## config.mk

```make
export PLATFORM = asap7
export DESIGN_NAME = multi_digit_ssd_mux
export DESIGN_NICKNAME = d
export VERILOG_FILES = /design/src/rtl/ssd_pkg.sv /design/src/rtl/ssd_scan_timer.sv /design/src/rtl/multi_digit_ssd_mux.sv
export SDC_FILE = /design/constraint.sdc
export NUM_CORES = 1
export LEC_CHECK = 0
export ABC_AREA = 0
export BUFFER_PORTS_ARGS = -buffer_cell BUFx4_ASAP7_75t_R
export CAP_MARGIN = 20
export CORE_MARGIN = 0.5
export CORE_UTILIZATION = 35
export CORNER = TC
export CTS_CLUSTER_DIAMETER = 15
export DETAILED_ROUTE_END_ITERATION = 16
export PLACE_DENSITY = 0.62
export SLEW_MARGIN = 20
export SYNTH_ARGS = -nofsm -noshare
export SYNTH_HDL_FRONTEND = slang
export SYNTH_SLANG_ARGS = --single-unit
```

## constraint.sdc

```tcl
# times in ps, capacitances in fF
create_clock -name i_clk_20mhz -period 580 [get_ports i_clk_20mhz]
set_input_delay 29 -clock i_clk_20mhz [delete_from_list [all_inputs] [get_ports i_clk_20mhz]]
set_output_delay 29 -clock i_clk_20mhz [all_outputs]
set_load 2 [all_outputs]
```

## src/rtl/ssd_pkg.sv

```systemverilog
// Shared types and segment encoding for the multiplexed seven-segment display driver.
package ssd_pkg;

  typedef enum logic [0:0] {
    StIdle = 1'b0,
    StScan = 1'b1
  } ssd_state_e;

  localparam logic [6:0] SegBlank = 7'h00;

  // Active-high segments, bit0 = a .. bit6 = g; element [n] encodes hex digit n.
  localparam logic [15:0][6:0] SegHexTable = {
    7'h71, 7'h79, 7'h5E, 7'h39, 7'h7C, 7'h77, 7'h67, 7'h7F,
    7'h07, 7'h7D, 7'h6D, 7'h66, 7'h4F, 7'h5B, 7'h06, 7'h3F
  };

  function automatic logic [6:0] hex_to_seg(input logic [3:0] nib);
    return SegHexTable[nib];
  endfunction

endpackage

```

## src/rtl/ssd_scan_timer.sv

```systemverilog
// Scan sequencer: idle/scan FSM with sub-slot counter, 16-phase PWM counter and digit index.
// Outputs are next-state values so the parent can register outputs on the same edge.
module ssd_scan_timer
  import ssd_pkg::*;
#(
  parameter int unsigned Digits = 2,
  parameter int unsigned SubDiv = 12500,
  localparam int unsigned DigW  = $clog2(Digits),
  localparam int unsigned SubW  = $clog2(SubDiv)
) (
  input  logic            clk_i,
  input  logic            rst_ni,
  input  logic            enable_i,
  output logic            scan_o,
  output logic            start_o,
  output logic            frame_o,
  output logic [DigW-1:0] digit_o,
  output logic [3:0]      phase_o
);

  ssd_state_e      state_q, state_d;
  logic [SubW-1:0] sub_q, sub_d;
  logic [3:0]      phase_q, phase_d;
  logic [DigW-1:0] digit_q, digit_d;

  always_ff @(posedge clk_i or negedge rst_ni) begin
    if (!rst_ni) begin
      state_q <= StIdle;
      sub_q   <= '0;
      phase_q <= '0;
      digit_q <= '0;
    end else begin
      state_q <= state_d;
      sub_q   <= sub_d;
      phase_q <= phase_d;
      digit_q <= digit_d;
    end
  end

  always_comb begin
    state_d = state_q;
    sub_d   = sub_q;
    phase_d = phase_q;
    digit_d = digit_q;
    start_o = 1'b0;
    frame_o = 1'b0;
    case (state_q)
      StIdle: begin
        // Counters are already zero while idle, so entry starts at digit 0, phase 0.
        if (enable_i) begin
          state_d = StScan;
          start_o = 1'b1;
        end
      end
      StScan: begin
        if (!enable_i) begin
          state_d = StIdle;
          sub_d   = '0;
          phase_d = '0;
          digit_d = '0;
        end else if (sub_q == SubW'(SubDiv - 1)) begin
          sub_d   = '0;
          phase_d = phase_q + 4'd1;
          if (phase_q == 4'hF) begin
            if (digit_q == DigW'(Digits - 1)) begin
              digit_d = '0;
              frame_o = 1'b1;
            end else begin
              digit_d = digit_q + 1'b1;
            end
          end
        end else begin
          sub_d = sub_q + 1'b1;
        end
      end
      default: state_d = StIdle;
    endcase
  end

  assign scan_o  = (state_d == StScan);
  assign digit_o = digit_d;
  assign phase_o = phase_d;

endmodule

```

## src/rtl/multi_digit_ssd_mux.sv

```systemverilog
// Multiplexed hex seven-segment driver with PWM brightness, leading-zero blanking and
// frame-synchronous double-buffered display value.
module multi_digit_ssd_mux
  import ssd_pkg::*;
#(
  parameter int unsigned PAR_DIGITS  = 2,
  parameter int unsigned PAR_SUB_DIV = 12500
) (
  input  logic                    i_clk_20mhz,
  input  logic                    i_rst_20mhz,
  input  logic                    i_enable,
  input  logic [4*PAR_DIGITS-1:0] i_value,
  input  logic [PAR_DIGITS-1:0]   i_dp,
  input  logic                    i_load,
  input  logic                    i_lz_blank,
  input  logic [3:0]              i_brightness,
  output logic [6:0]              o_segments,
  output logic                    o_dp,
  output logic [PAR_DIGITS-1:0]   o_digit_sel,
  output logic                    o_frame_done
);

  localparam int unsigned DigW = $clog2(PAR_DIGITS);

  logic            scan, start, frame;
  logic [DigW-1:0] digit;
  logic [3:0]      phase;

  ssd_scan_timer #(
    .Digits (PAR_DIGITS),
    .SubDiv (PAR_SUB_DIV)
  ) u_scan_timer (
    .clk_i    (i_clk_20mhz),
    .rst_ni   (i_rst_20mhz),
    .enable_i (i_enable),
    .scan_o   (scan),
    .start_o  (start),
    .frame_o  (frame),
    .digit_o  (digit),
    .phase_o  (phase)
  );

  logic [4*PAR_DIGITS-1:0] pend_val_q, pend_val_d, act_val_q, act_val_d;
  logic [PAR_DIGITS-1:0]   pend_dp_q, pend_dp_d, act_dp_q, act_dp_d;
  logic [6:0]              seg_q, seg_d;
  logic                    dp_q, dp_d;
  logic [PAR_DIGITS-1:0]   sel_q, sel_d;
  logic                    fd_q, fd_d;

  logic [PAR_DIGITS-1:0]   blank;
  logic                    zeros_above;
  logic [3:0]              cur_nib;
  logic                    cur_dp, cur_blank, lit;

  always_ff @(posedge i_clk_20mhz or negedge i_rst_20mhz) begin
    if (!i_rst_20mhz) begin
      pend_val_q <= '0;
      pend_dp_q  <= '0;
      act_val_q  <= '0;
      act_dp_q   <= '0;
      seg_q      <= '0;
      dp_q       <= 1'b0;
      sel_q      <= '0;
      fd_q       <= 1'b0;
    end else begin
      pend_val_q <= pend_val_d;
      pend_dp_q  <= pend_dp_d;
      act_val_q  <= act_val_d;
      act_dp_q   <= act_dp_d;
      seg_q      <= seg_d;
      dp_q       <= dp_d;
      sel_q      <= sel_d;
      fd_q       <= fd_d;
    end
  end

  always_comb begin
    pend_val_d = pend_val_q;
    pend_dp_d  = pend_dp_q;
    if (i_load) begin
      pend_val_d = i_value;
      pend_dp_d  = i_dp;
    end

    // A load on the swap edge bypasses the pending buffer.
    act_val_d = act_val_q;
    act_dp_d  = act_dp_q;
    if (start || frame) begin
      act_val_d = i_load ? i_value : pend_val_q;
      act_dp_d  = i_load ? i_dp    : pend_dp_q;
    end

    // Blank a digit when it and every more significant digit are zero; digit 0 is never blanked.
    blank       = '0;
    zeros_above = 1'b1;
    for (int i = int'(PAR_DIGITS) - 1; i >= 1; i--) begin
      zeros_above = zeros_above & (act_val_d[4*i +: 4] == 4'h0);
      blank[i]    = i_lz_blank & zeros_above;
    end

    cur_nib   = '0;
    cur_dp    = 1'b0;
    cur_blank = 1'b0;
    sel_d     = '0;
    for (int i = 0; i < int'(PAR_DIGITS); i++) begin
      if (DigW'(i) == digit) begin
        cur_nib   = act_val_d[4*i +: 4];
        cur_dp    = act_dp_d[i];
        cur_blank = blank[i];
        sel_d[i]  = 1'b1;
      end
    end

    // Phase 0 is always dark to hide ghosting while the digit select switches.
    lit  = (phase != 4'd0) && (phase <= i_brightness);
    seg_d = SegBlank;
    dp_d  = 1'b0;
    fd_d  = 1'b0;
    if (scan) begin
      fd_d = frame;
      if (lit) begin
        seg_d = cur_blank ? SegBlank : hex_to_seg(cur_nib);
        dp_d  = cur_dp;
      end
    end else begin
      sel_d = '0;
    end
  end

  assign o_segments   = seg_q;
  assign o_dp         = dp_q;
  assign o_digit_sel  = sel_q;
  assign o_frame_done = fd_q;

endmodule

```

## asap7_excerpts/config.mk

```make
# From asap7/config.mk (excerpt)
# A value set with ?= is a default, which the design's own settings replace.
export DONT_USE_CELLS          = *x1p*_ASAP7* *xp*_ASAP7*
export DONT_USE_CELLS          += SDF* ICG*
export PLACE_DENSITY ?= 0.60
export MIN_ROUTING_LAYER       ?= M2
export MIN_CLK_ROUTING_LAYER   ?= M4
export MAX_ROUTING_LAYER       ?= M7
```

## asap7_excerpts/tech.lef

```lef
# From asap7/lef/asap7_tech_1x_201209.lef (excerpt)
LAYER M2
  TYPE ROUTING ;
  DIRECTION HORIZONTAL ;
  WIDTH 0.018 ;
  PITCH 0.045 0.036 ;
END M2
LAYER M3
  TYPE ROUTING ;
  DIRECTION VERTICAL ;
  PITCH 0.036 ;
  WIDTH 0.018 ;
END M3
LAYER M4
  TYPE ROUTING ;
  DIRECTION HORIZONTAL ;
  PITCH 0.048 ;
  WIDTH 0.024 ;
END M4
LAYER M5
  TYPE ROUTING ;
  DIRECTION VERTICAL ;
  PITCH 0.048 ;
  WIDTH 0.024 ;
END M5
LAYER M6
  TYPE ROUTING ;
  DIRECTION HORIZONTAL ;
  PITCH 0.064 ;
  WIDTH 0.032 ;
END M6
LAYER M7
  TYPE ROUTING ;
  DIRECTION VERTICAL ;
  PITCH 0.064 ;
  WIDTH 0.032 ;
  TYPE ROUTING ;
  DIRECTION VERTICAL ;
END M7
# From asap7/lef/asap7sc7p5t_28_R_1x_220121a.lef (excerpt)
SITE asap7sc7p5t
  CLASS CORE ;
  SIZE 0.054 BY 0.270 ;
END asap7sc7p5t
```

## asap7_excerpts/setRC.tcl

```tcl
# From asap7/setRC.tcl (excerpt)
# kohm/um and fF/um, for estimates until the routed wires are extracted.
set_layer_rc -layer M2 -resistance 4.62311E-02 -capacitance 1.84542E-01
set_layer_rc -layer M3 -resistance 3.63251E-02 -capacitance 1.53955E-01
set_layer_rc -layer M4 -resistance 2.03083E-02 -capacitance 1.89434E-01
set_layer_rc -layer M5 -resistance 1.93005E-02 -capacitance 1.71593E-01
set_layer_rc -layer M6 -resistance 1.18619E-02 -capacitance 1.76146E-01
set_layer_rc -layer M7 -resistance 1.25311E-02 -capacitance 1.47030E-01
set_wire_rc -signal -resistance 3.23151E-02 -capacitance 1.73323E-01
set_wire_rc -clock -resistance 5.13971E-02 -capacitance 1.44549E-01
```

## asap7_excerpts/cells.lib

```liberty
/* Excerpt of the cell library that the flow read, with its values unchanged. Cells: for some kinds
   of gate, the type with the most instances after synthesis of the first run. Some cells of the
   worst setup path after layout of the first run are included. Some of that path's arcs have their
   delay table, with only the index points near the path's slews and loads. Where several tables fit
   an arc's edges, the slowest sets its delay; tables that set no delay on this path are left out.
   Units and nominal conditions, the same in each file, are given once. Everything else is left out.
   */
/* asap7/lib/NLDM/asap7sc7p5t_AO_RVT_TT_nldm_211120.lib.gz */
library (asap7sc7p5t_AO_RVT_TT_nldm_211120) {
  delay_model : table_lookup;
  capacitive_load_unit (1,ff);
  leakage_power_unit : "1pW";
  time_unit : "1ps";
  voltage_unit : "1V";
  nom_temperature : 25;
  nom_voltage : 0.7;
  operating_conditions (PVT_0P7V_25C) {
    process : 1;
    temperature : 25;
    voltage : 0.7;
  }
  lu_table_template (delay_template_7x7_x1) {
    variable_1 : input_net_transition;
    variable_2 : total_output_net_capacitance;
  }
  cell (AO221x2_ASAP7_75t_R) {
    area : 0.16038;
    pin (Y) {
      direction : output;
      function : "(A1 * A2) + (B1 * B2) + (C)";
      timing () {
        related_pin : "C";
        timing_sense : positive_unate;
        timing_type : combinational;
        when : "(A1 * !A2 * B1 * !B2)";
        cell_fall (delay_template_7x7_x1) {
          index_1 ("40, 80, 160, 320");
          index_2 ("1.44, 2.88, 5.76, 11.52");
          values ( \
            "44.5759, 48.7228, 55.3513, 66.3547", \
            "53.119, 57.4415, 64.2103, 75.4269", \
            "65.5423, 70.1064, 77.1802, 88.6279", \
            "82.8297, 87.8469, 95.4042, 107.206" \
          );
        }
      }
    }
    pin (A1) {
      direction : input;
      capacitance : 0.47135;
      rise_capacitance : 0.464397;
      fall_capacitance : 0.47135;
    }
    pin (A2) {
      direction : input;
      capacitance : 0.437134;
      rise_capacitance : 0.435145;
      fall_capacitance : 0.437134;
    }
    pin (B1) {
      direction : input;
      capacitance : 0.517559;
      rise_capacitance : 0.51737;
      fall_capacitance : 0.517559;
    }
    pin (B2) {
      direction : input;
      capacitance : 0.484716;
      rise_capacitance : 0.484716;
      fall_capacitance : 0.479205;
    }
    pin (C) {
      direction : input;
      capacitance : 0.481283;
      rise_capacitance : 0.474707;
      fall_capacitance : 0.481283;
    }
  }
}
/* asap7/lib/NLDM/asap7sc7p5t_INVBUF_RVT_TT_nldm_220122.lib.gz */
library (asap7sc7p5t_INVBUF_RVT_TT_nldm_211120) {
  cell (INVx1_ASAP7_75t_R) {
    area : 0.04374;
    leakage_power () {
      value : 51.1588;
    }
    pin (Y) {
      direction : output;
      function : "!A";
    }
    pin (A) {
      direction : input;
      capacitance : 0.619928;
      rise_capacitance : 0.619928;
      fall_capacitance : 0.619647;
    }
  }
}
/* asap7/lib/NLDM/asap7sc7p5t_OA_RVT_TT_nldm_211120.lib.gz */
library (asap7sc7p5t_OA_RVT_TT_nldm_211120) {
  lu_table_template (delay_template_7x7_x1) {
    variable_1 : input_net_transition;
    variable_2 : total_output_net_capacitance;
  }
  cell (OA211x2_ASAP7_75t_R) {
    area : 0.11664;
    pin (Y) {
      direction : output;
      function : "(A1 * B * C) + (A2 * B * C)";
      timing () {
        related_pin : "C";
        timing_sense : positive_unate;
        timing_type : combinational;
        when : "(A1 * A2 * B)";
        cell_fall (delay_template_7x7_x1) {
          index_1 ("10, 20");
          index_2 ("1.44, 2.88, 5.76");
          values ( \
            "38.6479, 42.7264, 49.1665", \
            "42.104, 46.1781, 52.5883" \
          );
        }
      }
    }
    pin (A1) {
      direction : input;
      capacitance : 0.488092;
      rise_capacitance : 0.483123;
      fall_capacitance : 0.488092;
    }
    pin (A2) {
      direction : input;
      capacitance : 0.516908;
      rise_capacitance : 0.516651;
      fall_capacitance : 0.516908;
    }
    pin (B) {
      direction : input;
      capacitance : 0.393812;
      rise_capacitance : 0.393812;
      fall_capacitance : 0.387549;
    }
    pin (C) {
      direction : input;
      capacitance : 0.404454;
      rise_capacitance : 0.404454;
      fall_capacitance : 0.395856;
    }
  }
  cell (OA21x2_ASAP7_75t_R) {
    area : 0.10206;
    leakage_power () {
      value : 177.822;
    }
    pin (Y) {
      direction : output;
      function : "(A1 * B) + (A2 * B)";
    }
    pin (A1) {
      direction : input;
      capacitance : 0.554684;
      rise_capacitance : 0.547145;
      fall_capacitance : 0.554684;
    }
    pin (A2) {
      direction : input;
      capacitance : 0.584891;
      rise_capacitance : 0.583924;
      fall_capacitance : 0.584891;
    }
    pin (B) {
      direction : input;
      capacitance : 0.572654;
      rise_capacitance : 0.572654;
      fall_capacitance : 0.565111;
    }
  }
}
/* asap7/lib/NLDM/asap7sc7p5t_SEQ_RVT_TT_nldm_220123.lib */
library (asap7sc7p5t_SEQ_RVT_TT_nldm_220123) {
  lu_table_template (delay_template_7x7) {
    variable_1 : input_net_transition;
    variable_2 : total_output_net_capacitance;
  }
  cell (DFFASRHQNx1_ASAP7_75t_R) {
    area : 0.37908;
    leakage_power () {
      value : 288.555;
    }
    pin (QN) {
      direction : output;
      function : "IQN";
      timing () {
        related_pin : "CLK";
        timing_sense : non_unate;
        timing_type : rising_edge;
        cell_fall (delay_template_7x7) {
          index_1 ("20, 40");
          index_2 ("1.44, 2.88, 5.76, 11.52");
          values ( \
            "63.2169, 72.3062, 85.7377, 107.359", \
            "68.8819, 77.9739, 91.4094, 113.046" \
          );
        }
      }
    }
    pin (CLK) {
      direction : input;
      capacitance : 0.462899;
      rise_capacitance : 0.462899;
      fall_capacitance : 0.461096;
    }
    pin (D) {
      direction : input;
      capacitance : 0.561679;
      rise_capacitance : 0.561679;
      fall_capacitance : 0.558755;
    }
    pin (RESETN) {
      direction : input;
      capacitance : 0.73979;
      rise_capacitance : 0.73979;
      fall_capacitance : 0.737324;
    }
    pin (SETN) {
      direction : input;
      capacitance : 1.07945;
      rise_capacitance : 1.07724;
      fall_capacitance : 1.07945;
    }
    ff (IQN,IQNN) {
      clear : "!SETN";
      clocked_on : "CLK";
      next_state : "!D";
      preset : "!RESETN";
    }
  }
}
/* asap7/lib/NLDM/asap7sc7p5t_SIMPLE_RVT_TT_nldm_211120.lib.gz */
library (asap7sc7p5t_SIMPLE_RVT_TT_nldm_211120) {
  lu_table_template (delay_template_7x7_x1) {
    variable_1 : input_net_transition;
    variable_2 : total_output_net_capacitance;
  }
  cell (AND3x1_ASAP7_75t_R) {
    area : 0.08748;
    leakage_power () {
      value : 100.76;
    }
    pin (Y) {
      direction : output;
      function : "(A * B * C)";
    }
    pin (A) {
      direction : input;
      capacitance : 0.589755;
      rise_capacitance : 0.589102;
      fall_capacitance : 0.589755;
    }
    pin (B) {
      direction : input;
      capacitance : 0.553015;
      rise_capacitance : 0.553015;
      fall_capacitance : 0.541101;
    }
    pin (C) {
      direction : input;
      capacitance : 0.55229;
      rise_capacitance : 0.55229;
      fall_capacitance : 0.539277;
    }
  }
  cell (AND3x2_ASAP7_75t_R) {
    area : 0.10206;
    pin (Y) {
      direction : output;
      function : "(A * B * C)";
      timing () {
        related_pin : "B";
        timing_sense : positive_unate;
        timing_type : combinational;
        cell_fall (delay_template_7x7_x1) {
          index_1 ("5, 10, 20, 40");
          index_2 ("1.44, 2.88, 5.76");
          values ( \
            "16.9553, 19.8918, 25.0003", \
            "18.847, 21.6752, 26.7911", \
            "22.4304, 25.3431, 30.47", \
            "28.5514, 31.5781, 36.7727" \
          );
        }
      }
    }
    pin (A) {
      direction : input;
      capacitance : 0.590458;
      rise_capacitance : 0.589166;
      fall_capacitance : 0.590458;
    }
    pin (B) {
      direction : input;
      capacitance : 0.550805;
      rise_capacitance : 0.550805;
      fall_capacitance : 0.539369;
    }
    pin (C) {
      direction : input;
      capacitance : 0.584114;
      rise_capacitance : 0.584114;
      fall_capacitance : 0.571866;
    }
  }
  cell (NAND2x1_ASAP7_75t_R) {
    area : 0.08748;
    leakage_power () {
      value : 91.2355;
    }
    pin (Y) {
      direction : output;
      function : "(!A) + (!B)";
    }
    pin (A) {
      direction : input;
      capacitance : 0.990183;
      rise_capacitance : 0.990183;
      fall_capacitance : 0.953971;
    }
    pin (B) {
      direction : input;
      capacitance : 0.990331;
      rise_capacitance : 0.988843;
      fall_capacitance : 0.990331;
    }
  }
  cell (OR4x1_ASAP7_75t_R) {
    area : 0.10206;
    pin (Y) {
      direction : output;
      function : "(A) + (B) + (C) + (D)";
      timing () {
        related_pin : "B";
        timing_sense : positive_unate;
        timing_type : combinational;
        cell_fall (delay_template_7x7_x1) {
          index_1 ("20, 40, 80");
          index_2 ("1.44, 2.88");
          values ( \
            "41.6042, 48.1986", \
            "46.2311, 52.866", \
            "53.6617, 60.4896" \
          );
        }
      }
      timing () {
        related_pin : "C";
        timing_sense : positive_unate;
        timing_type : combinational;
        cell_fall (delay_template_7x7_x1) {
          index_1 ("20, 40");
          index_2 ("0.72, 1.44");
          values ( \
            "39.0437, 43.1296", \
            "42.902, 46.9748" \
          );
        }
      }
    }
    pin (A) {
      direction : input;
      capacitance : 0.596175;
      rise_capacitance : 0.596175;
      fall_capacitance : 0.592498;
    }
    pin (B) {
      direction : input;
      capacitance : 0.551855;
      rise_capacitance : 0.541074;
      fall_capacitance : 0.551855;
    }
    pin (C) {
      direction : input;
      capacitance : 0.547777;
      rise_capacitance : 0.537029;
      fall_capacitance : 0.547777;
    }
    pin (D) {
      direction : input;
      capacitance : 0.567232;
      rise_capacitance : 0.554792;
      fall_capacitance : 0.567232;
    }
  }
  cell (OR4x2_ASAP7_75t_R) {
    area : 0.11664;
    pin (Y) {
      direction : output;
      function : "(A) + (B) + (C) + (D)";
      timing () {
        related_pin : "C";
        timing_sense : positive_unate;
        timing_type : combinational;
        cell_fall (delay_template_7x7_x1) {
          index_1 ("20, 40");
          index_2 ("2.88, 5.76");
          values ( \
            "52.5477, 59.9689", \
            "56.399, 63.8025" \
          );
        }
      }
    }
    pin (A) {
      direction : input;
      capacitance : 0.594252;
      rise_capacitance : 0.594252;
      fall_capacitance : 0.593237;
    }
    pin (B) {
      direction : input;
      capacitance : 0.551577;
      rise_capacitance : 0.539858;
      fall_capacitance : 0.551577;
    }
    pin (C) {
      direction : input;
      capacitance : 0.548324;
      rise_capacitance : 0.536945;
      fall_capacitance : 0.548324;
    }
    pin (D) {
      direction : input;
      capacitance : 0.565738;
      rise_capacitance : 0.553435;
      fall_capacitance : 0.565738;
    }
  }
}
```

# Word-level counts from Yosys, hierarchy flattened
# Memories as Yosys holds them, arrays and structs flattened.
# Index checks and enable logic that the tools add are counted.
[word_totals]
wordCells = 59
output_inout_bits = 11
romBits = 112
regBits = 51
memories = 1
[classes]
bitwise_logic = 1
addsub = 3
n_eq_ne = 2
magnitude_cmp = 2
mux = 34
reduce_logical = 4
[memory_table]
columns = ["name", "words", "width", "rd", "rd_clocked_by_memory_dff", "wr", "line", "text"]
rows = [
  ["(name not given)", 16, 7, 1, 0, 0, "ssd_pkg.sv:18", "return SegHexTable[nib];"],
]
[op_table]
columns = ["operator", "count"]
rows = [
  ["$mux 14", 2],
  ["$mux 7", 4],
  ["$mux 1", 19],
  ["$mux 4", 4],
  ["$mux 8", 2],
  ["$add 14x1->14 const B", 1],
  ["$eq 14x14->1 const B", 1],
  ["$mux 2", 3],
  ["$lt 4x5->1 const B", 1],
  ["$add 4x1->4 const B", 1],
  ["$eq 4x4->1 const B", 1],
  ["$le 4x4->1", 1],
  ["$logic_not 4->1", 1],
  ["$reduce_bool 4->1", 1],
  ["$add 1x1->1 const B", 1],
  ["$and 1x1->1", 1],
  ["$logic_and 1x1->1", 1],
  ["$logic_or 1x1->1", 1],
]

# Depth between registers and ports, before layout
# Gate-level depths: netlist of the first run.
[logic_depth]
ltp_word = 13
mapped_depth = 12
mapped_depth_nobuf = 9

# Modules after synthesis
# A second synthesis of the first run with hierarchy kept.
[hier_totals]
cells_unflattened = 292
hier_area_um2 = 43.594
[modules_own_cells]
columns = ["mod", "instances", "cells_each", "area_each_um2"]
rows = [
  ["multi_digit_ssd_mux", 1, 164, 25.398],
  ["ssd_scan_timer", 1, 128, 18.196],
]

# Worst setup path before layout of the first run
# No wires, ideal clock.
[synth_timing]
path_kind = "reg-to-reg"
startpoint = "register u_scan_timer.sub_q[4]"
endpoint = "register seg_q[6], in the netlist o_segments[6]"
stages_incl_launch_ff = 12
slack_ps = 160.1
arrival_ps = 411.3
setup_time_ps = 8.5
path_cell_list = "DFFASRHQNx1 OR4x1 OR4x2 OA31x2 OR3x1 BUFx6f INVx11 AOI221x1 OR2x2 BUFx6f OR4x1 OA211x2"
[synth_via]
word_cells_on_any_way = 24
classes_between = "order compare (1); eq/ne (1); mux (16); bitwise (1); reduce/logical (4); memory (1)"
[synth_lines]
columns = ["item", "line", "text"]
rows = [
  ["from (decl)", "ssd_scan_timer.sv:22", "logic [SubW-1:0] sub_q, sub_d;"],
  ["from (signal assigned)", "ssd_scan_timer.sv:34", "sub_q <= sub_d;"],
  ["$eq 14x14->1 (*)", "ssd_scan_timer.sv:61", "end else if (sub_q == SubW'(SubDiv - 1)) begin"],
  ["$mux 1 (*)", "ssd_scan_timer.sv:61", ""],
  ["$mux 1 (*)", "ssd_scan_timer.sv:56", "if (!enable_i) begin"],
  ["$mux 1 (*)", "ssd_scan_timer.sv:47", "case (state_q)"],
  ["named net digit", "multi_digit_ssd_mux.sv:26", "logic [DigW-1:0] digit;"],
  ["$mux 4", "multi_digit_ssd_mux.sv:106", "if (DigW'(i) == digit) begin"],
  ["$mem_v2 16x7", "-", ""],
  ["$mux 7 (not written as such)", "ssd_pkg.sv:18", ""],
  ["$mux 7 (*)", "multi_digit_ssd_mux.sv:122", "seg_d = cur_blank ? SegBlank : hex_to_seg(cur_nib);"],
  ["$mux 7 (*)", "multi_digit_ssd_mux.sv:121", "if (lit) begin"],
  ["$mux 7 (*)", "multi_digit_ssd_mux.sv:119", "if (scan) begin"],
  ["named net seg_d[6]", "multi_digit_ssd_mux.sv:45", "logic [6:0] seg_q, seg_d;"],
  ["to (signal assigned)", "multi_digit_ssd_mux.sv:70", "seg_q <= seg_d;"],
  ["to (decl)", "multi_digit_ssd_mux.sv:45", ""],
]
# Mark *: on every way through the listed nets, which the timed path passes. The rest lies on a longest branch. The select of a mux whose other input is x is not followed.
# A chain may end at the register's enable or synchronous reset.

# Worst setup path in the final report of the first run
[layout_timing]
startpoint = "register u_scan_timer.sub_q[4]"
endpoint = "register seg_q[2], in the netlist o_segments[2]"
[layout_via]
elab_chain_cells = 12
word_cells_on_any_way = 24
classes_between = "order compare (1); eq/ne (1); mux (16); bitwise (1); reduce/logical (4); memory (1)"
[layout_lines]
columns = ["item", "line", "text"]
rows = [
  ["$eq 14x14->1 (*)", "ssd_scan_timer.sv:61", ""],
  ["$mux 1", "ssd_scan_timer.sv:61", ""],
  ["$mux 1", "ssd_scan_timer.sv:56", ""],
  ["$mux 1", "ssd_scan_timer.sv:47", ""],
  ["$logic_or 1x1->1", "multi_digit_ssd_mux.sv:88", "if (start || frame) begin"],
  ["$mux 8", "multi_digit_ssd_mux.sv:88", ""],
  ["$mux 4 / $logic_not 4->1 (equally long branches)", "multi_digit_ssd_mux.sv:106, multi_digit_ssd_mux.sv:97", ""],
  ["$mem_v2 16x7 / $and 1x1->1 (equally long branches)", "-", ""],
  ["$mux 7 (not written as such) / $mux 1 (equally long branches)", "ssd_pkg.sv:18, multi_digit_ssd_mux.sv:106", ""],
  ["$mux 7", "multi_digit_ssd_mux.sv:122", ""],
  ["$mux 7 (*)", "multi_digit_ssd_mux.sv:121", ""],
  ["$mux 7 (*)", "multi_digit_ssd_mux.sv:119", ""],
  ["named net seg_d[2]", "multi_digit_ssd_mux.sv:45", ""],
]
# Marks and branches as above.

# Use of the excerpt's cells after synthesis of the first run
[synth_cell_usage]
columns = ["cell", "count", "area_um2"]
rows = [
  ["DFFASRHQNx1", 51, 19.333],
  ["INVx1", 34, 1.487],
  ["NAND2x1", 24, 2.100],
  ["AND3x1", 17, 1.487],
  ["OA21x2", 14, 1.429],
  ["OR4x1", 12, 1.225],
  ["OA211x2", 10, 1.166],
  ["AO221x2", 5, 0.802],
  ["OR4x2", 3, 0.350],
  ["AND3x2", 2, 0.204],
  ["types not in the excerpt (32)", 134, 15.192],
  ["total", 306, 44.775],
]

# Cell delays on the worst setup path of the routed design of the first run
# Loads are pin plus wire capacitance. Wire resistance can move a delay away from a plain table lookup.
[layout_launch]
path_kind = "reg-to-reg"
launch_clk_at_ps = 59.1
[layout_arcs]
columns = ["cell", "arc", "edge_in_out", "input_wire_delay_ps", "input_slew_ps", "fanout", "load_fF", "arc_delay_ps", "t_out_ps"]
rows = [
  ["DFFASRHQNx1", "CLK->QN", "rise->fall", 0.0, 29.6, 5, 4.50, 82.4, 141.5],
  ["OR4x1", "B->Y", "fall->fall", 0.4, 51.0, 2, 1.49, 48.4, 190.3],
  ["OR4x2", "C->Y", "fall->fall", 0.1, 20.1, 7, 5.23, 58.2, 248.7],
  ["OA31x2", "A1->Y", "fall->fall", 1.0, 32.4, 2, 1.24, 29.2, 278.9],
  ["OR3x1", "B->Y", "fall->fall", 0.1, 12.7, 9, 13.87, 74.7, 353.6],
  ["AO221x2", "C->Y", "fall->fall", 1.6, 104.9, 5, 3.17, 62.0, 417.2],
  ["OR4x1", "C->Y", "fall->fall", 0.1, 22.6, 1, 0.79, 39.9, 457.2],
  ["AND3x2", "B->Y", "fall->fall", 0.1, 14.4, 7, 4.46, 25.9, 483.2],
  ["OA211x2", "C->Y", "fall->fall", 0.4, 19.7, 1, 0.65, 39.8, 523.4],
]
[layout_path_end]
arrival_ps = 523.4
required_ps = 636.6
slack_ps = 113.2

==> summary.md, run 1 <==
| Metric | Value |
|---|---|
| Status | `finished, violations left` |
| Failing checks | `negative hold slack` |
| Max Transition Viols Final | `0` |
| Final setup TNS | `0 ps` |
| IO Port Bufs | `29` |
| Setup repair after global routing missed its margin | `false` |
| Clk sink count | `51` |
| H-tree Lvls | `2` |
| Setup-failing EPs final | `0` |
| Setup crit end | `o_segments[2]$_DFF_PN0_` |
| Worst r2r path cells | `8` |
| Num rows | `41` |
| Router iterations before antenna repair | `4` |
| Critical path endpoint category | `register` |
| Routed wire per std cell | `~1.6 um` |
| Vias | `3,047` |
| Initial Utilization | `36.0%` |
| Post-CTS sizing | `0` |
| Post-Syn Area | `about 45 sq um` |
| Area of the multi-input gates | `around 22 sq um` |
| Final Hold Vio Count | `6` |
| Ys async rst share | `100%` |
| Vias in the first global route | `2,710` |
| Post-route minimum period | `~470 ps` |
| Period utilization | `around four fifths` |
| DR DRC count | `0` |
| Simple-gate share of the synthesized area | `between 20% and 30%` |
| Pre-CTS WS | `118 ps` |
| GRT Residual Overflow | `0` |
| Syn Inst Count | `around 310` |
| Commonest cells after routing, fill and taps aside | `DFFASRHQNx1 (51), TIEHIx1 (51), INVx1 (34), BUFx4 (34), NAND2x1 (24)` |
| LEAKAGE | `36.3 nW` |
| Largest family of logic cells by synthesized area | `simple AND/OR/NAND/NOR gates` |
| Register area | `19.3 sq um` |
| Placed Instances | `452` |
| Maximum VDD drop | `~1.4 mV` |
| Core area | `roughly 120 sq um` |
| Post-route cell area | `52.7 sq um` |
| XOR/XNOR Fraction of Synth Area | `0.716%` |
| Postcts setup bufs | `0` |
| Hold-fix buffers, CTS | `11` |
| Max-cap violation count | `0` |
| Layout fillers | `622` |
| Largest net degree at the start of global routing | `52` |
| Number of synthesized register bits | `between 50 and 60` |
| Clock Skew | `between 3 and 4 ps` |
| DR vias/cell | `6.46` |
| Pwr dens | `3450 mW/mm^2` |
| Worst-Margin Slew | `155 ps` |
| Clock transition at path regs | `31 ps` |
| Die area | `152 sq um` |
| RR Endpoint | `o_segments[2]$_DFF_PN0_` |
| Die width | `12.3 um` |
| Nets@finish | `between 400 and 500` |
| Total Routing Usage GR | `6.40%` |
| CTS tree | `built` |
| DRT iter0 DRCs | `80` |
| Slew HR | `51.6%` |
| Sequential fraction of the synthesis area | `between 40 and 50%` |
| Compound-cell area share of the yosys netlist | `between 20% and 30%` |
| Worst EP required | `637 ps` |
| R2R Path Start | `u_scan_timer.sub_q[4]$_DFFE_PN0P_` |
| Hpwl dp | `577 um` |
| FF-to-FF setup slack | `113 ps` |
| Share of post-route cells with drive strength above 1 | `32.6%` |
| Global-route wire length before repair | `1270 um` |
| Die height | `12.3 um` |
| Hold Crit Class | `input pin to async pin` |
| YS warnings | `1` |
| Finished Layout Cells | `472` |
| ANT cells | `0` |
| Num CTS Buffers | `5` |
| Worst Setup SP | `u_scan_timer.sub_q[4]$_DFFE_PN0P_` |
| Crit path launch type | `register` |
| Critical path arrival | `523 ps` |
| Avg Inst Size Synth | `0.146 sq um` |
| Synth-to-layout area growth | `17.6%` |
| Max Fclk | `2.14 GHz` |
| CP max FO | `9` |
| Clk root buf | `BUFx4` |
| RD Place Congestion | `0.540` |
| Final WL | `776 um` |
| Synth unique cells | `42` |
| Clock Tree Buf Depth | `2` |
| Ys flop type | `DFFASRHQNx1` |
| Final hold slack | `-3.06 ps` |
| Final worst setup slack | `113 ps` |
| Routed Antenna Nets | `0` |
| Placement Cell Area | `51.0 sq um` |
| IO Pins | `30` |
| Critical setup path kind | `register to register` |
| Adder-Cell Fraction of Synth Area | `less than 1%` |
| Clock latency on the worst-skew pair | `59 ps` |
-- worst max-delay path, stage by stage, from the launching register on --
cell and delay, ps:
DFFASRHQNx1 82, OR4x1 48, OR4x2 58, OA31x2 29, OR3x1 75, AO221x2 62, OR4x1 40, AND3x2 26
OA211x2 40
-- synthesized netlist by cell type, types with 3 or more instances --
library cell	n	area, sq um
OAI21x1	4	0.467
AOI211x1	3	0.525
OR3x1	12	1.05
OR4x1	12	1.22
AOI21x1	3	0.350
AO32x1	4	0.467
OA211x2	10	1.17
OA21x2	14	1.43
AO21x1	14	1.22
INVx1	34	1.49
AND2x2	15	1.31
AND4x1	4	0.408
AOI221x1	6	1.22
OR4x2	3	0.350
BUFx6f	3	0.437
AND3x1	17	1.49
BUFx2	12	0.875
DFFASRHQNx1	51	19.3
OR2x2	12	1.05
AO22x1	7	0.919
AO221x2	5	0.802
NOR2x1	11	0.962
NAND2x1	24	2.10
-- how the worst min path moves through the flow --
stage / startpoint / end / slack (ps) / cells past startpoint
2_1_floorplan: i_rst_20mhz / act_dp_q[0]$_DFF_PN0_ / 8 / 0
3_3_place_gp: i_enable / u_scan_timer.state_q$_DFF_PN0_ / 53 / 1
3_5_place_dp: i_enable / u_scan_timer.state_q$_DFF_PN0_ / 53 / 1
4_1_cts: i_enable / u_scan_timer.state_q$_DFF_PN0_ / 0.9 / 2
5_1_grt: i_rst_20mhz / pend_val_q[2]$_DFF_PN0_ / 3 / 2
6_report: i_rst_20mhz / pend_val_q[2]$_DFF_PN0_ / -3 / 2
-- layout make-up --
type / count / share of cell area, %
tie: 51 / 4.23
clock inverter: 3 / 0.554
multi-input combinational: 203 / 42.4
tap: 82 / 4.54
clock buffer: 5 / 0.969
timing repair buffer: 42 / 7.45
sequential: 51 / 36.7
inverter: 35 / 3.18
-- logic make-up after synthesis --
family                   count (synthesis)
AND/OR/NAND/NOR                        121
AO/OA/AOI/OAI                           79
buffers and inverters                   51
other                                    1
adder cells (fa/ha/maj)                  1
flip-flops                              51
XOR/XNOR                                 2
-- flip-flops by register name, indices dropped and copies added, names as in the netlist --
name / cells
u_scan_timer.sub_q: 14
pend_val_q: 8
u_scan_timer.phase_q: 4
act_dp_q: 2
o_digit_sel: 2
o_dp: 1
pend_dp_q: 2
o_segments: 7
u_scan_timer.state_q: 1
o_frame_done: 1
act_val_q: 8
u_scan_timer.digit_q: 1
-- power breakdown --
| group | leakage, nW | internal (W) | switching [W] |
|---|---|---|---|
| clock | 0.955 | 0.0000189 | 0.0000369 |
| sequential | 8.09 | 0.0000764 | 0.00000339 |
| combinational | 27.2 | 0.0000204 | 0.0000259 |
| total | 36.3 | 0.000116 | 0.0000662 |
-- per-layer routing --
metal  GRT usage [%]  wire length [um]  vias up  part of all wire (%)
M7                 0                 0        -                     0
M6                 0                 0        0                     0
M5              1.78                14        0                   1.8
M4              1.49                41       14                   5.3
M3              11.7               360      124                    46
M2              16.7               360     1705                    46
M1                 -                 -     1204                     -
-- metrics by stage --
| stage | util (%) | total power [W] |
|---|---|---|
| floorplan | - | 0.000120 |
| global placement | 41.0 | 0.000127 |
| detailed placement | 41.0 | 0.000127 |
| CTS | 42.3 | 0.000184 |
| global route | 42.4 | 0.000190 |
| finish | 42.4 | 0.000182 |
No activity file was read; power rests on OpenSTA's default activity.
==> run 2: changes to the inputs <==
- clock period: 580 -> 430 ps (I/O delays scaled with it)
==> run 2 against run 1 <==
  * The run now ends clean
  * Cell count up 4.2%
  * Wire length is 3.6% higher
  * Global-route usage rose by 0.41 points
  * Clock-buffer cell count unchanged
  * Die area unchanged
  * Sequential share of layout area shrank 1.2 points
  * Fmax increased by 12%
  * Flip-flop and latch count did not move
  * Clock power up 33%
  * Utilization increased by 1.5 points
  * Critical path type unchanged
  * Critical endpoint is now o_segments[5]$_DFF_PN0_
  * Largest power group unchanged
  * Highest routed layer unchanged
==> summary.md, run 2 (synthesis results as in run 1) <==
| Metric | Value |
|---|---|
| Routed Antenna Nets | `0` |
| Die height | `roughly 12 um` |
| R2R Path Start | `u_scan_timer.sub_q[1]$_DFFE_PN0P_` |
| M2 GRT Util | `17.5%` |
| Critical path endpoint category | `register` |
| Die area | `between 150 and 200 sq um` |
| Clk root buf | `BUFx4` |
| Period utilization | `96.8%` |
| Hold path depth | `3` |
| Clock transition at path regs | `31 ps` |
| Num CTS Buffers | `5` |
| IO Port Bufs | `29` |
| DRT iter0 DRCs | `105` |
| Final WL | `804 um` |
| Clock Skew | `4.91 ps` |
| RD Place Congestion | `0.543` |
| Slew HR | `63.5%` |
| Total Routing Usage GR | `slightly below 7%` |
| DR vias/cell | `~6.4` |
| Clk sink count | `51` |
| GRT busiest layer | `M2` |
| Core area | `124 sq um` |
| Register share of total power | `43.3%` |
| Share of post-route cells with drive strength above 1 | `35.9%` |
| Vias in the first global route | `approximately 2,900` |
| Routed wire per std cell | `1.63 um` |
| Final Hold Vio Count | `0` |
| P_int | `approximately 0.00016 W` |
| Critical path arrival | `472 ps` |
| Max Transition Viols Final | `0` |
| Largest register FFs | `14` |
| GRT Residual Overflow | `0` |
| Critical setup path kind | `register to register` |
| Hpwl dp | `599 um` |
| Setup-failing EPs final | `0` |
| Setup repair after global routing missed its margin | `false` |
| Initial Utilization | `36.0%` |
| Largest net degree at the start of global routing | `27` |
| Clock latency on the worst-skew pair | `61 ps` |
| Max-cap violation count | `0` |
| CTS tree | `built` |
| Worst-Margin Slew | `~120 ps` |
| M4 Resource Use GR | `~1.4%` |
| Router iterations before antenna repair | `2` |
| CP max FO | `9` |
| FF-to-FF setup slack | `14 ps` |
| Top flop regs | `u_scan_timer.sub_q x14, act_val_q x8, pend_val_q x8` |
| Hold Startpoint | `i_dp[0]` |
| Die width | `12.3 um` |
| Post-layout util | `43.8%` |
| Synth-to-layout area growth | `21.7%` |
| Crit path launch type | `register` |
| Gate power share | `about a quarter` |
| Status | `completed` |
| DR DRC count | `0` |
| LEAKAGE | `40.0 nW` |
| Num rows | `41` |
| Worst Hold Endpoint | `pend_dp_q[0]$_DFF_PN0_` |
| H-tree Lvls | `2` |
| Commonest cells after routing, fill and taps aside | `DFFASRHQNx1 (51), TIEHIx1 (51), INVx1 (34), BUFx4 (34), NAND2x1 (24)` |
| Sw frac | `between 30 and 40%` |
| Nets@finish | `428` |
| Maximum VDD drop | `1.96 mV` |
| Psw | `0.0000890 W` |
| ANT cells | `0` |
| IO Pins | `30` |
| RR Endpoint | `o_segments[5]$_DFF_PN0_` |
| Largest Register | `u_scan_timer.sub_q` |
| Global-route wire length before repair | `1340 um` |
| Vias | `about 3,200` |
| Worst EP required | `just under 500 ps` |
| Clock network power share | `30.0%` |
| GR Util M3 | `12.7%` |
| Final setup TNS | `0 ps` |
| Hold Crit Class | `input pin to register` |
| Worst r2r path cells | `10` |
| Post-route minimum period | `between 400 and 500 ps` |
| Post-CTS sizing | `0` |
| Max Fclk | `2.40 GHz` |
| Clock Tree Buf Depth | `2` |
| Pwr dens | `4530 mW/mm^2` |
## run 2: worst max-delay path, stage by stage (launching register included)
cell and delay (ps):
DFFASRHQNx1 78, OR4x1 45, OR4x2 49, OA31x2 27, OR3x1 32, BUFx6f 26
INVx11 11, AOI221x1 21, OR4x1 52, OR3x1 31, OA211x2 36
## run 2: repair_timing
action | in CTS | in global routing
endpoints found under the setup margin | 0 | 3
setup buffers | 0 | 1
hold endpoints to repair | 63 | 0
hold buffers | 15 | 0
## run 2: metal layers
metal	vias up	wire length, um	share of wire, %
M2	1751	353	44
M5	0	14	1.7
M7	-	0	0
M4	14	57	7.1
M6	0	0	0
M3	153	378	47
M1	1244	-	-
## run 2: worst max-delay path by stage
stage | from | endpoint | slack, ps | cells after the start
detailed placement | u_scan_timer.sub_q[0]$_DFFE_PN0P_ | o_segments[0]$_DFF_PN0_ | 18 | 12
global placement | u_scan_timer.sub_q[1]$_DFFE_PN0P_ | o_segments[6]$_DFF_PN0_ | 21 | 10
floorplan | u_scan_timer.sub_q[4]$_DFFE_PN0P_ | o_segments[6]$_DFF_PN0_ | 10 | 11
CTS | u_scan_timer.sub_q[0]$_DFFE_PN0P_ | o_segments[3]$_DFF_PN0_ | 13 | 12
global route | u_scan_timer.sub_q[0]$_DFFE_PN0P_ | o_segments[5]$_DFF_PN0_ | 3 | 12
finish | u_scan_timer.sub_q[1]$_DFFE_PN0P_ | o_segments[5]$_DFF_PN0_ | 14 | 10
## run 2: layout make-up
cell class                 instances  area (sq um)
tap                               82          2.39
fill                             632          69.8
sequential                        51          19.3
tie                               51          2.23
multi-input combinational        203          22.3
clock buffer                       5         0.510
clock inverter                     3         0.292
timing repair buffer              62          5.74
inverter                          35          1.68
## run 2: power by group through the flow
stage          combinational (W)   clock, W  sequential [W]
4_1_cts                0.0000651  0.0000766        0.000107
6_report               0.0000657  0.0000741        0.000107
3_3_place_gp           0.0000622          0        0.000110
5_1_grt                0.0000694  0.0000808        0.000107
2_1_floorplan          0.0000517          0        0.000110
3_5_place_dp           0.0000625          0        0.000110
## run 2: through the flow
| stage | power [W] | instances | setup slack (ps) | hold slack, ps | instance area [sq um] |
|---|---|---|---|---|---|
| 3_3_place_gp | 0.000172 | 468 | 21.5 | 45.1 | 52.5 |
| 3_5_place_dp | 0.000173 | 468 | 18.4 | 45.3 | 52.5 |
| 4_1_cts | 0.000249 | 491 | 13.4 | 3.38 | 54.4 |
| 2_1_floorplan | 0.000162 | 356 | 10.1 | 0.337 | 47.0 |
| 5_1_grt | 0.000258 | 492 | 3.07 | 1.25 | 54.5 |
| 6_report | 0.000247 | 492 | 13.5 | 4.73 | 54.5 |
==> run 3: changes to the inputs <==
- CELL_PAD_IN_SITES_DETAIL_PLACEMENT: unset -> 1
- CELL_PAD_IN_SITES_GLOBAL_PLACEMENT: unset -> 1
- PLACE_DENSITY: 0.62 -> 0.7
- TNS_END_PERCENT: unset -> 50
==> run 3 against run 2 <==
  * Critical path depth unchanged
  * Final area barely moved
  * Flip-flop and latch count did not move
  * Register-to-register slack worse by 4 ps
==> summary.md, run 3 (synthesis results as in run 1) <==
| Metric | Value |
|---|---|
| Status | `completed` |
| Final WL | `836 um` |
| Routed Antenna Nets | `0` |
| Maximum VDD drop | `1.65 mV` |
| Largest register FFs | `14` |
| M4 Resource Use GR | `about 1.5%` |
| Clk root buf | `BUFx4` |
| Largest Register | `u_scan_timer.sub_q` |
| Synth-to-layout area growth | `21.7%` |
| Clk sink count | `51` |
| Clock Skew | `around 4.0 ps` |
| Commonest cells after routing, fill and taps aside | `DFFASRHQNx1 (51), TIEHIx1 (51), INVx1 (34), BUFx4 (34), NAND2x1 (24)` |
| Final hold slack | `6.04 ps` |
| Post-route minimum period | `420 ps` |
| Slew HR | `70.4%` |
| Placed Instances | `approximately 470` |
| Setup repair after global routing missed its margin | `true` |
| Design Power | `roughly 0.00026 W` |
| Num rows | `41` |
| Vias in the first global route | `3,012` |
| Clock transition at path regs | `28 ps` |
| Die width | `around 12 um` |
| Critical path arrival | `475 ps` |
| Core area | `about 120 sq um` |
| M2 GRT Util | `between 15 and 20%` |
| Router iterations before antenna repair | `4` |
| Die area | `152 sq um` |
| Critical setup path kind | `register to register` |
| Max-cap violation count | `0` |
| Global-route wire length before repair | `~1400 um` |
| Share of post-route cells with drive strength above 1 | `35.5%` |
| FF-to-FF setup slack | `10 ps` |
| Crit path launch type | `register` |
| Nets@finish | `426` |
| LEAKAGE | `~40 nW` |
| GRT Residual Overflow | `0` |
| Finished Layout Cells | `around 500` |
| IO Port Bufs | `29` |
| DRT iter0 DRCs | `80` |
| Final Hold Vio Count | `0` |
| ANT cells | `0` |
| RD Place Congestion | `0.513` |
| Routed wire per std cell | `~1.7 um` |
| Max Fclk | `~2.4 GHz` |
| H-tree Lvls | `2` |
| Period utilization | `97.8%` |
| GR Util M3 | `between 10% and 20%` |
| Max Transition Viols Final | `0` |
| Clock Tree Buf Depth | `2` |
| DR DRC count | `0` |
| DR vias/cell | `around 6.5` |
| Die height | `12.3 um` |
| IO Pins | `30` |
| Hpwl dp | `623 um` |
| Total Routing Usage GR | `7.12%` |
| Vias | `approximately 3,200` |
| Hold Crit Class | `input pin to async pin` |
| Num CTS Buffers | `5` |
| Clock latency on the worst-skew pair | `59 ps` |
| Top flop regs | `u_scan_timer.sub_q x14, act_val_q x8, pend_val_q x8` |
| Worst-Margin Slew | `94.8 ps` |
| CTS tree | `built` |
| Setup-failing EPs final | `0` |
| Largest net degree at the start of global routing | `37` |
| Pwr dens | `4730 mW/mm^2` |
| Worst EP required | `between 400 and 500 ps` |
| GRT busiest layer | `M2` |
| Initial Utilization | `36.0%` |
| CP max FO | `9` |
| Critical path endpoint category | `register` |
==> run 3: changes by cell type in the layout (fill, tap and decap cells not counted), sizes merged <==
cell  delta
INV      -2
==> run 3: path summary, 6_finish.rpt <==
check / from / endpoint / cells after the start
max: u_scan_timer.sub_q[1]$_DFFE_PN0P_ / o_segments[5]$_DFF_PN0_ / 10
min: i_rst_20mhz / pend_val_q[7]$_DFF_PN0_ / 3
max reg2reg: u_scan_timer.sub_q[1]$_DFFE_PN0P_ / o_segments[5]$_DFF_PN0_ / 10
max in group asynchronous: i_rst_20mhz / pend_val_q[4]$_DFF_PN0_ / 4
min in group i_clk_20mhz: i_dp[1] / pend_dp_q[1]$_DFF_PN0_ / 3
min reg2reg: act_dp_q[1]$_DFF_PN0_ / act_dp_q[1]$_DFF_PN0_ / 1
==> run 3: layout make-up <==
type	count	area, sq um
clock inverter	1	0.0729
sequential	51	19.3
timing repair buffer	60	5.57
fill	780	69.9
multi-input combinational	203	22.3
tap	82	2.39
clock buffer	7	0.889
tie	51	2.23
inverter	35	1.68
==> run 3: worst max-delay path: stages, from the launching register on <==
cell	delay [ps]
DFFASRHQNx1	78
OR4x1	46
OR4x2	49
OA31x2	27
OR3x1	32
BUFx6f	26
INVx11	11
AOI221x1	22
OR4x1	52
OR3x1	31
OA211x2	37
==> run 3: per-stage QoR <==
step | util (%) | setup WS [ps] | instance area (sq um) | TNS [ps]
after global routing | 43.8 | -0.682 | 54.5 | -0.682
final | 43.8 | 9.53 | 54.5 | 0
after detailed placement | 42.0 | 13.0 | 52.2 | 0
after floorplan | - | 10.1 | 47.0 | 0
after CTS | 43.6 | 8.20 | 54.2 | 0
after global placement | 42.0 | 12.7 | 52.2 | 0
==> run 3: where the power goes <==
| group | internal (W) | switching (W) | leakage, nW |
|---|---|---|---|
| Combinational | 0.0000292 | 0.0000365 | 30.5 |
| Sequential | 0.000103 | 0.00000424 | 8.09 |
| Clock | 0.0000396 | 0.0000450 | 1.22 |
==> run 3: layer usage <==
| layer | part of all wire [%] | routed length, um | up-vias |
|---|---|---|---|
| M1 | - | - | 1240 |
| M2 | 44 | 365 | 1809 |
| M3 | 48 | 401 | 119 |
| M4 | 6.0 | 50 | 24 |
| M5 | 2.3 | 19 | 0 |
| M6 | 0 | 0 | 0 |
| M7 | 0 | 0 | - |
==> run 3: repair_timing <==
action | 4_1_cts | 5_1_grt
hold buffers | 14 | 0
setup endpoints to repair | 0 | 3
resized for setup | 0 | 0
hold endpoints to repair | 63 | 0
setup buffers | 0 | 3
